<file path="config.mk">
export PLATFORM = ihp-sg13g2
export DESIGN_NAME = mmio_uart_tx
export DESIGN_NICKNAME = d
export VERILOG_FILES = /design/src/rtl/mmio_uart_tx.sv
export SDC_FILE = /design/constraint.sdc
export NUM_CORES = 1
export LEC_CHECK = 0
export BUFFER_PORTS_ARGS = -buffer_cell sg13g2_buf_1
export CORE_MARGIN = 35
export CORE_UTILIZATION = 40
export DETAILED_ROUTE_END_ITERATION = 8
export MAX_ROUTING_LAYER = Metal4
export PLACE_DENSITY = 0.72
export SLEW_MARGIN = 20
export SYNTH_ARGS = -nofsm -noshare
export SYNTH_HDL_FRONTEND = slang
export SYNTH_SLANG_ARGS = --single-unit
</file>
<file path="constraint.sdc">
create_clock -name clk_i -period 1.3 [get_ports clk_i]
set_input_delay 0.195 -clock clk_i [delete_from_list [all_inputs] [get_ports clk_i]]
set_output_delay 0.195 -clock clk_i [all_outputs]
set_load 0.02 [all_outputs]
</file>
<file path="src/rtl/mmio_uart_tx.sv">
// rtl/mmio_uart_tx.sv - memory-mapped UART transmitter with TX FIFO; even parity bit when UART_TX_PARITY_EN is defined
module mmio_uart_tx #(
  parameter logic [31:0] BASE_ADDR    = 32'h0000_0400,
  parameter int          CLKS_PER_BIT = 16,
  parameter int          FIFO_DEPTH   = 8
) (
  input  logic        clk_i,
  input  logic        rst_i,
  input  logic [31:0] addr_i,
  input  logic [31:0] wdata_i,
  input  logic        we_i,
  output logic        sel_o,
  output logic [31:0] rdata_o,
  output logic        tx_o,
  output logic        busy_o
);

  localparam int PW = $clog2(FIFO_DEPTH);
  localparam int CW = $clog2(FIFO_DEPTH) + 1;
  localparam int BW = $clog2(CLKS_PER_BIT);
  localparam logic [BW-1:0] BAUD_LAST = BW'(CLKS_PER_BIT - 1);
  localparam logic [CW-1:0] CNT_FULL  = CW'(FIFO_DEPTH);

  typedef enum logic [2:0] {
    IDLE,
    START,
    DATA,
`ifdef UART_TX_PARITY_EN
    PARITY,
`endif
    STOP
  } state_t;

  state_t          state_q, state_d;
  logic [BW-1:0]   baud_q, baud_d;
  logic [2:0]      bit_q, bit_d;
  logic [7:0]      sh_q, sh_d;
  logic            tx_q, tx_d;
  logic            pop;
  logic            bit_end;

  logic [7:0]      mem [FIFO_DEPTH];
  logic [PW-1:0]   wptr_q, rptr_q;
  logic [CW-1:0]   count_q;
  logic            ovf_q;

  logic            fifo_empty, fifo_full, push;
  logic            wr_txdata, wr_status;
  logic [7:0]      head;
  logic [7:0]      cnt8;
  logic [31:0]     status;
  logic            unused_wdata;

`ifdef UART_TX_PARITY_EN
  logic            par_q;
`endif

  // register window decode and the byte pushed into the FIFO
  assign sel_o      = (addr_i[31:3] == BASE_ADDR[31:3]);
  assign wr_txdata  = we_i && (addr_i == BASE_ADDR);
  assign wr_status  = we_i && (addr_i == BASE_ADDR + 32'd4);
  assign fifo_empty = (count_q == '0);
  assign fifo_full  = (count_q == CNT_FULL);
  assign push       = wr_txdata && (!fifo_full || pop);
  assign head       = mem[rptr_q];
  assign bit_end    = (baud_q == BAUD_LAST);
  assign unused_wdata = ^wdata_i[31:8];

  // STATUS is built from registered state only, so a load sees the last edge
  assign cnt8    = 8'(count_q);
  assign status  = {16'h0000, cnt8, 4'h0, ovf_q, (state_q != IDLE), fifo_empty, fifo_full};
  assign rdata_o = (addr_i == BASE_ADDR + 32'd4) ? status : 32'h0;
  assign tx_o    = tx_q;
  assign busy_o  = !fifo_empty || (state_q != IDLE);

  // next-state, pop decision and the line level for the next cycle
  always_comb begin
    state_d = state_q;
    baud_d  = baud_q;
    bit_d   = bit_q;
    sh_d    = sh_q;
    pop     = 1'b0;
    case (state_q)
      IDLE: begin
        if (!fifo_empty) begin
          pop     = 1'b1;
          sh_d    = head;
          baud_d  = '0;
          bit_d   = '0;
          state_d = START;
        end
      end
      START: begin
        if (bit_end) begin
          baud_d  = '0;
          state_d = DATA;
        end else begin
          baud_d = baud_q + 1'b1;
        end
      end
      DATA: begin
        if (bit_end) begin
          baud_d = '0;
          sh_d   = {1'b0, sh_q[7:1]};
          if (bit_q == 3'd7) begin
`ifdef UART_TX_PARITY_EN
            state_d = PARITY;
`else
            state_d = STOP;
`endif
          end else begin
            bit_d = bit_q + 1'b1;
          end
        end else begin
          baud_d = baud_q + 1'b1;
        end
      end
`ifdef UART_TX_PARITY_EN
      PARITY: begin
        if (bit_end) begin
          baud_d  = '0;
          state_d = STOP;
        end else begin
          baud_d = baud_q + 1'b1;
        end
      end
`endif
      STOP: begin
        if (bit_end) begin
          baud_d = '0;
          if (!fifo_empty) begin
            pop     = 1'b1;
            sh_d    = head;
            bit_d   = '0;
            state_d = START;
          end else begin
            state_d = IDLE;
          end
        end else begin
          baud_d = baud_q + 1'b1;
        end
      end
      default: state_d = IDLE;
    endcase

    case (state_d)
      START:   tx_d = 1'b0;
      DATA:    tx_d = sh_d[0];
`ifdef UART_TX_PARITY_EN
      PARITY:  tx_d = par_q;
`endif
      default: tx_d = 1'b1;
    endcase
  end

  // FSM state, baud timer, shifter and the glitch-free registered line
  always_ff @(posedge clk_i or negedge rst_i) begin
    if (!rst_i) begin
      state_q <= IDLE;
      baud_q  <= '0;
      bit_q   <= '0;
      sh_q    <= '0;
      tx_q    <= 1'b1;
`ifdef UART_TX_PARITY_EN
      par_q   <= 1'b0;
`endif
    end else begin
      state_q <= state_d;
      baud_q  <= baud_d;
      bit_q   <= bit_d;
      sh_q    <= sh_d;
      tx_q    <= tx_d;
`ifdef UART_TX_PARITY_EN
      if (pop) par_q <= ^head;
`endif
    end
  end

  // FIFO storage; contents are don't-care once the pointers are reset
  always_ff @(posedge clk_i) begin
    if (push) mem[wptr_q] <= wdata_i[7:0];
  end

  // FIFO pointers, occupancy and sticky overflow flag
  always_ff @(posedge clk_i or negedge rst_i) begin
    if (!rst_i) begin
      wptr_q  <= '0;
      rptr_q  <= '0;
      count_q <= '0;
      ovf_q   <= 1'b0;
    end else begin
      if (push) wptr_q <= wptr_q + 1'b1;
      if (pop)  rptr_q <= rptr_q + 1'b1;
      case ({push, pop})
        2'b10:   count_q <= count_q + 1'b1;
        2'b01:   count_q <= count_q - 1'b1;
        default: count_q <= count_q;
      endcase
      if (wr_txdata && !push) ovf_q <= 1'b1;
      else if (wr_status)     ovf_q <= 1'b0;
    end
  end

endmodule
</file>
Word-level counts from Yosys, hierarchy flattened:

Memory sizes are Yosys's and may differ from the RTL's.
Index checks and enable logic that the tools add are counted.

* input bits: 67
* memory bits (writable): 64
* word-level logic and storage cells: 83
* output and inout bits: 35
* flip-flop bits (word level): 30
* memories kept: 1

* reductions and logical operators: 20
* $add $sub $neg: 6
* eq/ne operators: 17
* mux-type cells: 29

Memory list
* mem: depth 8, bits a word 8, rd ports 1, clocked after Yosys merged registers in 0, wr ports 1, RTL line 42 `logic [7:0] mem [FIFO_DEPTH];`

Operators with widths (number)
* $eq A32 B11 Y1 const B: 2
* $eq A29 B8 Y1 const B: 1
* $mux W3: 9
* $mux W8: 3
* $pmux W8 S3: 1
* $pmux W4 S2: 2
* $mux W12: 1
* $pmux W3 S4: 1
* $add A3 B1 Y3 const B: 3
* $eq A3 B2 Y1 const B: 3
* $pmux W3 S3: 1
* $add A4 B1 Y4 const B: 2
* $eq A4 B4 Y1 const B: 2
* $mux W4: 2
* $ne A2 B2 Y1 const B: 4
* $mux W1: 7
* $eq A3 B1 Y1 const B: 2
* $reduce_bool A2 Y1: 3
* $reduce_bool A3 Y1: 2
* $logic_and A1 B1 Y1: 4
* $logic_not A4 Y1: 1
* $pmux W1 S2: 2
* $reduce_and A4 Y1: 1
* $sub A4 B1 Y4 const B: 1
* 9 further kinds: 12

Longest topological paths before layout:

Gate-level depths: netlist of run 1.

* depth after elaboration: 9
* depth in mapped cells: 8
* depth with buffers taken out: 6

Least setup slack after synthesis of run 1:

No wires, ideal clock.

* path type: input port to flip-flop
* start: in addr_i[7]
* end: mem mem[3][0]
* library setup time: 0.122 ns
* data arrival time: 1.218 ns
* data required time: 1.178 ns
* buffers on the path: 2
* stages: 7
* setup slack: -0.040 ns
* path through: nor4_2 -> nand4_1 -> buf_4 -> nor3_2 -> and4_1 -> buf_8 -> mux2_1

* longest elaborated chain between the ends: 5

RTL lines
* start: declaration: RTL line 9 `input logic [31:0] addr_i,`
* $eq A32 B11 Y1: RTL line 60 `assign wr_txdata = we_i && (addr_i == BASE_ADDR);`
* $logic_and A1 B1 Y1: RTL line 60
* $logic_and A1 B1 Y1: RTL line 64 `assign push = wr_txdata && (!fifo_full || pop);`
* $mux W1: RTL line 181 `if (push) mem[wptr_q] <= wdata_i[7:0];`
* $mux W1 (not written as such): RTL line 181
* end: declaration: RTL line 42

No other way between the ends.

Worst setup path after layout of run 1:

* start: in addr_i[6]
* end: out rdata_o[1]

* longest elaborated chain between the ends: 2

RTL lines
* $eq A32 B11 Y1: RTL line 72 `assign rdata_o = (addr_i == BASE_ADDR + 32'd4) ? status : 32'h0;`
* $mux W12: RTL line 72
* end: declaration: RTL line 13 `output logic [31:0] rdata_o,`

No other way between the ends.

==> impl_metrics.tcl, run 1 <==
set metrics [dict create \
    status "complete, but fails checks" \
    failed_checks "fanout limit, setup timing" \
    worstPathRequired_ns 1.11 \
    vias 3581 \
    final_common_cell "dfrbpq_1" \
    grt_usage_pct 6.84 \
    areaGrowthSynthToFinish_pct 25.6 \
    post-dp-hpwl_um 13600 \
    ant_nets 0 \
    rsz0062_at_grt "true" \
    arrival_ns 1.22 \
    drv_fanout 1 \
    well_tap_count 0 \
    via_per_inst 5.97 \
    critical_path_class "in -> out" \
    pin_count 102 \
    endpoint_kind "output pin" \
    p_sw_share_pct 14.3 \
    path_depth 8 \
    fin_ws_ns -0.111 \
    maxCapViolations 0 \
    wl_metal2_um 9700 \
    yosysWarnings 1 \
    clock.fmax_ghz 0.709 \
    critical_path.max_stage_delay_ns 0.17 \
    gr-usage-metal4_pct 0 \
    cts.clk_slew.worst_paths_ns 0.03 \
    p_int_w 0.00573 \
    ys_dominant_reg_cell "dfrbpq_1" \
    gr-usage-metal3_pct 8.24 \
    grt_pass1_wl_um 27000 \
    worstSetupStartpointType "input port" \
    start_util_pct 41.5 \
    path_max_fanout 7 \
    die_y_um 219 \
    syn_inst 425 \
    power-per-cell-area_nw_per_um2 599 \
    coreArea_um2 21400 \
    fin_skew_ns 0.0131 \
    synth_seq_cells 93 \
    max_slew_margin_pct 90.4 \
    power_switching_w 0.000954 \
    setup_viol 8 \
    hold_viol 0 \
    slew_viol_final 0 \
    wl_um 18000 \
    worst_hold_slack_ns 0.164 \
    grt_pass1_vias 3768 \
    drive_gt1_share_pct 13.8 \
    h-tree-depth 4 \
    tns_ns -0.796 \
    busiest_layer "Metal2" \
    combinationalPowerShare_pct 2.2 \
    critPathBufInv 4 \
    cts_sinks 93 \
    globalplace.congestion 0.722 \
    first_pass_iters 4 \
    syn_area_um2 8880 \
    total_power_w 0.00668 \
    drt_iter0_drc 169 \
    path_cells "buf_1, nor4_2, nand4_1, buf_2, nor4_2, buf_2, and2_1, buf_8" \
    placedInstanceArea_um2 9950 \
    p_leak_nw 721 \
    avgSynthCellArea_um2 20.9 \
    diodes 0 \
    grt-ovfl-total 0 \
    yosysUniqueCellTypes 40 \
    nNetsFinal 666 \
    clkPwrFrac_pct 40.3 \
    postCtsHoldBufs 0 \
    r2r_cells 8 \
    numPortBuffers 53 \
    cts_buffers 17 \
    rows 38 \
    tightest_slew_ns 0.241 \
    period_needed_ns 1.41 \
    tritoncts "built" \
    die_w_um 219 \
    crit_family "simple AND/OR/NAND/NOR gates" \
    antenna_found_initial 0 \
    drc_errors 0 \
    critPathSlowestCell "nand4_1" \
    clock_path_buffers 2 \
    hold-path-cell-count 3 \
    grt_util_metal2_pct 11.9 \
    clk_latency_ns 0.30 \
    clockRootBuffer "buf_8" \
    seqPwrFrac_pct 57.4 \
    dieArea_um2 47900 \
    vdd_drop_max_v 0.00956 \
    routed-wl-metal3_um 7930 \
    min_path_type "in -> reg" \
    wl_per_cell_um 29.9 \
    fin_crit_sh_pct 109 \
    design_area_um2 11100 \
    ys_seq_area_share_pct 51.3 \
    layout_common_cells "91 x dfrbpq_1, 90 x buf_1, 76 x mux2_1, 64 x tiehi, 27 x nand2_1" \
    wl_metal4_um 325 \
    grt_max_degree 17 \
]
logic make-up (layout without fill, tap and decap cells):
kind of cell | count (synthesis) | count (layout) | synth area share (%)
compound gates | 37 | 37 | 4.37
xor+xnor | 9 | 9 | 1.47
buf+inv | 76 | 165 | 6.95
flops | 93 | 93 | 51.3
mux | 92 | 92 | 22.4
other cells | 2 | 88 | 0.164
simple gates | 116 | 116 | 13.3
per-stage QoR:
step	std cells	utilization, %	setup WS (ns)
detailed placement	568	46.6	-0.180
global placement	568	46.6	-0.186
CTS	590	51.0	-0.0961
global route	600	52.2	-0.186
floorplan	511	-	0.000135
finish	600	52.2	-0.111
final timing paths:
check	slack, ns	end	startpoint
min in group asynchronous	0.26	baud_q[1]	rst_i
max	-0.11	rdata_o[1]	addr_i[6]
max reg2reg	0.08	sh_q[5]	count_q[0]
min	0.16	ovf_q	we_i
max in group asynchronous	0.74	bit_q[1]	rst_i
min reg2reg	0.28	sh_q[2]	sh_q[3]
worst register-to-register path, stage delays in order (launching register included):
cell and delay [ns]:
dfrbpq_2 0.19, buf_8 0.08, or4_1 0.23, buf_1 0.10
mux2_1 0.12, a22oi_1 0.09, buf_2 0.14, a22oi_1 0.09
nand2_1 0.05
routing by layer:
layer / share of wire (%) / vias up
Metal3: 44 / 66
Metal2: 54 / 1670
Metal4: 1.8 / 0
Metal5: 0 / -
Metal1: - / 1845
repair_timing:
| item | in CTS | in global routing |
|---|---|---|
| setup buffers | 3 | 11 |
| pin swaps | 5 | 18 |
| setup endpoints to repair | 10 | 61 |
| gates resized for setup | 25 | 26 |
power groups by stage:
stage	registers, W	clock network (W)	logic (W)
floorplan	0.00387	0	0.0000835
global placement	0.00387	0	0.000119
detailed placement	0.00387	0	0.000122
global route	0.00383	0.00285	0.000166
CTS	0.00384	0.00274	0.000123
finish	0.00384	0.00269	0.000150
registers in the layout, summed over array words and instances (netlist names):
name / flops
baud_q: 4
bit_q: 3
count_q: 4
mem: 64
ovf_q: 1
rptr_q: 3
sh_q: 8
state_q: 2
tx_o: 1
wptr_q: 3
cell type report:
type,count,area (um^2)
Multi-Input combinational cell,254,3720
Clock inverter,3,16.3
Timing Repair Buffer,131,1380
Tie cell,88,639
Inverter,14,83.5
Clock buffer,17,749
Sequential cell,93,4560
Fill cell,1120,10200
synthesized netlist by cell type (8+ instances only):
| library cell | instances | area (um^2) |
|---|---|---|
| inv_1 | 14 | 76.2 |
| nor4_1 | 8 | 87.1 |
| nand3_1 | 10 | 90.7 |
| mux2_1 | 76 | 1380 |
| mux4_1 | 16 | 610 |
| o21ai_1 | 11 | 99.8 |
| a22oi_1 | 12 | 130 |
| nand4_1 | 8 | 87.1 |
| nor2_1 | 13 | 94.3 |
| and2_1 | 10 | 90.7 |
| dfrbpq_1 | 93 | 4560 |
| nand2_1 | 28 | 203 |
| buf_2 | 8 | 72.6 |
| buf_1 | 46 | 334 |
(Power assumes the default switching activity.)
==> inputs of run 2 (changes only) <==
--- a/config.mk
+++ b/config.mk
@@ -7,10 +7,10 @@
 export LEC_CHECK = 0
 export BUFFER_PORTS_ARGS = -buffer_cell sg13g2_buf_1
 export CORE_MARGIN = 35
-export CORE_UTILIZATION = 40
+export CORE_UTILIZATION = 51
 export DETAILED_ROUTE_END_ITERATION = 8
 export MAX_ROUTING_LAYER = Metal4
-export PLACE_DENSITY = 0.72
+export PLACE_DENSITY = 0.87
 export SLEW_MARGIN = 20
 export SYNTH_ARGS = -nofsm -noshare
 export SYNTH_HDL_FRONTEND = slang
==> run 2 against run 1 <==
  * The run still ends with fanout limit, setup timing unresolved
  * Sequential power barely moved
  * Count of clock-buffer cells in the layout unchanged
  * Non-clock buffer count down 6
  * Clock skew fell by 0.0076 ns
  * Critical path depth unchanged
  * Worst setup slack improved by 0.089 ns
  * Largest cell class unchanged
==> impl_metrics.tcl, run 2 (same netlist as run 1, synthesis figures left out) <==
set metrics [dict create \
    status "complete, but fails checks" \
    failed_checks "fanout limit, setup timing" \
    regMostFlops "mem" \
    path_max_fanout 6 \
    arrival_ns 1.13 \
    grt_max_degree 17 \
    critical_path_class "in -> out" \
    postCtsHoldBufs 0 \
    power-per-cell-area_nw_per_um2 525 \
    rsz0062_at_grt "true" \
    h-tree-depth 4 \
    grt-ovfl-total 0 \
    period_needed_ns 1.32 \
    well_tap_count 0 \
    power_switching_w 0.000811 \
    tns_ns -0.142 \
    first_pass_iters 4 \
    grt_pass1_vias 3823 \
    final_common_cell "dfrbpq_1" \
    endpoint_kind "output pin" \
    post-dp-hpwl_um 13400 \
    die_y_um 202 \
    crit_family "simple AND/OR/NAND/NOR gates" \
    diodes 0 \
    combinationalPowerShare_pct 2.6 \
    ant_nets 0 \
    slew_viol_final 0 \
    multiInputGateArea_um2 3730 \
    layout_common_cells "89 x dfrbpq_1, 86 x buf_1, 76 x mux2_1, 64 x tiehi, 31 x buf_8" \
    tritoncts "built" \
    via_per_inst 6.12 \
    vdd_drop_max_v 0.00864 \
    path_cells "buf_1, nor4_2, nand4_1, buf_4, nor4_2, buf_2, and2_2, buf_8" \
    vias 3635 \
    design_area_um2 10700 \
    fin_ws_ns -0.0222 \
    nNetsFinal 660 \
    p_sw_share_pct 14.5 \
    reg.largest.list "mem (64), sh_q (8)" \
    placedInstanceArea_um2 9940 \
    wl_metal2_um 10100 \
    rows 34 \
    fin_crit_sh_pct 102 \
    numPortBuffers 53 \
    clock.fmax_ghz 0.756 \
    hold_viol 0 \
    drive_gt1_share_pct 14.0 \
    drv_fanout 1 \
    critPathBufInv 4 \
    fin_skew_ns 0.00543 \
    cts_sinks 93 \
    pin_count 102 \
    worstPathRequired_ns 1.11 \
    wl_per_cell_um 29.8 \
    setup_viol 8 \
    grt_pass1_wl_um 27300 \
    worstSetupStartpointType "input port" \
    total_power_w 0.00561 \
    nFillCells 790 \
    wl_um 17700 \
    routed-wl-metal3_um 6940 \
    die_w_um 202 \
    drt_iter0_drc 252 \
    drc_errors 0 \
    tightest_slew_ns 0.226 \
    p_leak_nw 461 \
    critPathSlowestCell "nor4_2" \
    coreArea_um2 16900 \
    maxCapViolations 0 \
    worst_hold_slack_ns 0.109 \
    p_int_w 0.00480 \
    min_path_type "in -> reg" \
    clockRootBuffer "buf_4" \
    cts_buffers 17 \
    dp_cells 563 \
    stdcell_count 594 \
    areaGrowthSynthToFinish_pct 20.4 \
    grt_usage_pct 8.00 \
    seqPwrFrac_pct 68.2 \
    largest_reg_flops 64 \
    register_area_um2 4560 \
    clkPwrFrac_pct 29.2 \
    max_slew_margin_pct 91.0 \
    cts.clk_slew.worst_paths_ns 0.04 \
    antenna_found_initial 0 \
    critical_path.max_stage_delay_ns 0.16 \
    globalplace.congestion 0.639 \
    clock_path_buffers 2 \
    wl_metal4_um 675 \
    start_util_pct 52.5 \
    clk_latency_ns 0.34 \
    dieArea_um2 40800 \
    path_common_cell "nor4_2" \
]
[run 2: cell type report]
cell class,count,share of cell area [%]
clock buffers,17,3.67
clock inverters,3,0.153
inverters,14,0.730
multi-input cells,254,34.9
flip-flops and latches,93,42.7
tie cells,88,5.97
repair buffers,125,11.9
[run 2: metrics by stage]
step	util, %	setup WS, ns
final	63.2	-0.0222
after global placement	58.8	-0.113
after floorplan	-	0.000135
after global routing	63.2	-0.0961
after detailed placement	58.8	-0.135
after CTS	62.3	-0.0444
[run 2: power by group through the flow]
stage	clock (W)	sequential (W)	combinational [W]
final	0.00164	0.00383	0.000146
after global routing	0.00176	0.00383	0.000162
after CTS	0.00167	0.00383	0.000125
after detailed placement	0	0.00387	0.000122
after global placement	0	0.00387	0.000117
after floorplan	0	0.00387	0.0000835
[run 2: worst min-delay path: stages]
cell and delay [ns]:
buf_1 0.07, a21o_1 0.11, o21ai_1 0.04
[run 2: layer usage]
layer | vias to the layer above | GRT usage [%] | share of wire [%]
Metal2 | 1700 | 15.0 | 57
Metal3 | 104 | 8.43 | 39
Metal4 | 0 | 0.482 | 3.8
Metal5 | - | - | 0
Metal1 | 1831 | - | -
[run 2: worst paths after layout]
path | start | endpoint | slack (ns) | depth (start not counted)
min in group asynchronous | rst_i | count_q[3] | 0.20 | 1
setup reg to reg | baud_q[1] | mem[3][1] | 0.04 | 7
hold reg to reg | sh_q[4] | sh_q[3] | 0.30 | 2
max in group asynchronous | rst_i | baud_q[3] | 0.80 | 2
setup / recovery | addr_i[19] | rdata_o[8] | -0.02 | 8
hold / removal | we_i | ovf_q | 0.11 | 3
[run 2: what timing repair did]
action,in CTS,in global routing
setup buffers,5,7
gates resized for setup,23,20
pin swaps,10,17
setup endpoints to repair,10,47
==> inputs of run 3 (changes only) <==
--- a/config.mk
+++ b/config.mk
@@ -11,6 +11,7 @@
 export DETAILED_ROUTE_END_ITERATION = 8
 export MAX_ROUTING_LAYER = Metal4
 export PLACE_DENSITY = 0.87
+export SKIP_CTS_REPAIR_TIMING = 1
 export SLEW_MARGIN = 20
 export SYNTH_ARGS = -nofsm -noshare
 export SYNTH_HDL_FRONTEND = slang
==> run 3 against run 2 <==
  * The flow still finishes with violations (fanout limit, setup timing)
  * Clock skew hardly changed
  * Count of clock-buffer cells in the layout stayed put
  * Sequential power hardly changed
  * Critical endpoint is now rdata_o[0]
  * Core utilization is 0.12 points higher
  * Via count is 0.41% higher
  * Cell area is 0.19% higher
  * Wire length is 0.51% lower
  * Non-clock buffer count is 5 higher
  * Die area stayed put
  * Worst hold slack worse by 0.0027 ns
  * Worst setup slack worse by 0.011 ns
==> impl_metrics.tcl, run 3 (same netlist as run 1, synthesis figures left out) <==
set metrics [dict create \
    status "complete, but fails checks" \
    failed_checks "fanout limit, setup timing" \
    min_path_type "in -> reg" \
    critical_path.max_stage_delay_ns 0.21 \
    areaGrowthSynthToFinish_pct 20.7 \
    grt_pass1_wl_um 27000 \
    combinationalPowerShare_pct 2.5 \
    setup_viol 8 \
    wl_metal2_um 10000 \
    drive_gt1_share_pct 13.5 \
    fin_crit_sh_pct 103 \
    rsz0062_at_grt "true" \
    hold-path-cell-count 3 \
    well_tap_count 0 \
    via_per_inst 6.09 \
    regMostFlops "mem" \
    placedInstanceArea_um2 9940 \
    endpoint "rdata_o[0]" \
    rrSetupSlack_ns 0.05 \
    maxCapViolations 0 \
    worst_hold_slack_ns 0.107 \
    clk_latency_ns 0.34 \
    globalplace.congestion 0.639 \
    hold_viol 0 \
    largest_reg_flops 64 \
    clkPwrFrac_pct 29.2 \
    die_y_um 202 \
    tritoncts "built" \
    power_switching_w 0.000810 \
    tns_ns -0.190 \
    critPathSlowestCell "dfrbpq_1" \
    post-dp-hpwl_um 13400 \
    grt_usage_pct 7.92 \
    p_leak_nw 458 \
    critical_path_class "reg -> out" \
    cts.clk_slew.worst_paths_ns 0.04 \
    multiInputGateArea_um2 3720 \
    p_int_w 0.00480 \
    drt_iter0_drc 223 \
    cts_sinks 93 \
    p_sw_share_pct 14.4 \
    path_cells "nand2b_1, nor3_1, buf_1, and2_1, buf_2" \
    endpoint_kind "output pin" \
    seqPwrFrac_pct 68.3 \
    dieArea_um2 40800 \
    path_max_fanout 5 \
    wl_um 17600 \
    grt_max_degree 17 \
    vias 3650 \
    grt-ovfl-total 0 \
    cts_buffers 17 \
    tightest_slew_ns 0.223 \
    period_needed_ns 1.33 \
    wl_per_cell_um 29.4 \
    clock.fmax_ghz 0.750 \
    slew_viol_final 0 \
    rows 34 \
    reg.largest.list "mem (64), sh_q (8)" \
    nFillCells 796 \
    coreArea_um2 16900 \
    wl_metal4_um 636 \
    timing.rr.end "mem[3][1]" \
    layout_common_cells "93 x buf_1, 89 x dfrbpq_1, 76 x mux2_1, 64 x tiehi, 33 x buf_8" \
    routed-wl-metal3_um 6950 \
    arrival_ns 1.14 \
    design_area_um2 10700 \
    max_slew_margin_pct 91.1 \
    fin_util_pct 63.4 \
    start_util_pct 52.5 \
    die_w_um 202 \
    r2r-start "baud_q[1]" \
    power-per-cell-area_nw_per_um2 524 \
    worstSetupStartpointType "flop" \
    r2r_cells 7 \
    register_area_um2 4560 \
    critPathLaunch "count_q[0]" \
    numPortBuffers 53 \
    grt_pass1_vias 3797 \
    nNetsFinal 665 \
    ant_nets 0 \
    final_common_cell "buf_1" \
    antenna_found_initial 0 \
    fin_ws_ns -0.0335 \
    h-tree-depth 4 \
    diodes 0 \
    top_layer "Metal4" \
    drc_errors 0 \
    clockRootBuffer "buf_4" \
    drv_fanout 1 \
    vdd_drop_max_v 0.00389 \
    clock_path_buffers 2 \
    worstPathRequired_ns 1.11 \
    first_pass_iters 4 \
    pin_count 102 \
    fin_skew_ns 0.00556 \
]
run 3: cell count changes in the layout (fill, tap and decap cells not counted):
cell    before  now
buf_1       86   93
nor3_2       3    2
buf_2       15   12
inv_1       16   15
nor3_1       6    7
buf_16       1    0
inv_2        1    2
buf_8       31   33
run 3: routing by layer:
metal,up-vias,global-route usage [%]
Metal1,1836,-
Metal2,1720,14.8
Metal3,94,8.39
Metal4,0,0.482
Metal5,-,-
run 3: layout make-up:
type | count | share of cell area (%)
Sequential cell | 93 | 42.6
Multi-Input combinational cell | 254 | 34.7
Timing Repair Buffer | 130 | 12.1
Tie cell | 88 | 5.96
Clock buffer | 17 | 3.66
Inverter | 14 | 0.745
Clock inverter | 3 | 0.152
run 3: critical path: cells and delay by family, from the launching register on:
family                 cells  cell delay, ns
buffers and inverters      2            0.23
AND/OR/NAND/NOR            3            0.36
flip-flops                 1            0.21
run 3: power groups by stage:
stage	Clock (W)	Sequential (W)	Combinational, W
final	0.00164	0.00383	0.000140
after global routing	0.00176	0.00383	0.000156
after CTS	0.00167	0.00383	0.000122
after detailed placement	0	0.00387	0.000122
after global placement	0	0.00387	0.000117
after floorplan	0	0.00387	0.0000835
run 3: per-stage QoR:
stage	std cells	total power [W]	worst slack, ns
floorplan	511	0.00396	0.000135
global placement	563	0.00399	-0.113
detailed placement	563	0.00399	-0.135
CTS	583	0.00562	-0.197
global route	599	0.00575	-0.114
finish	599	0.00561	-0.0335
run 3: worst min path at each step:
stage          startpoint      end  slack, ns
2_1_floorplan     sh_q[0]     tx_o       0.26
3_3_place_gp      sh_q[2]  sh_q[1]       0.27
3_5_place_dp      sh_q[4]  sh_q[3]       0.28
4_1_cts              we_i    ovf_q       0.09
5_1_grt              we_i    ovf_q       0.12
6_report             we_i    ovf_q       0.11
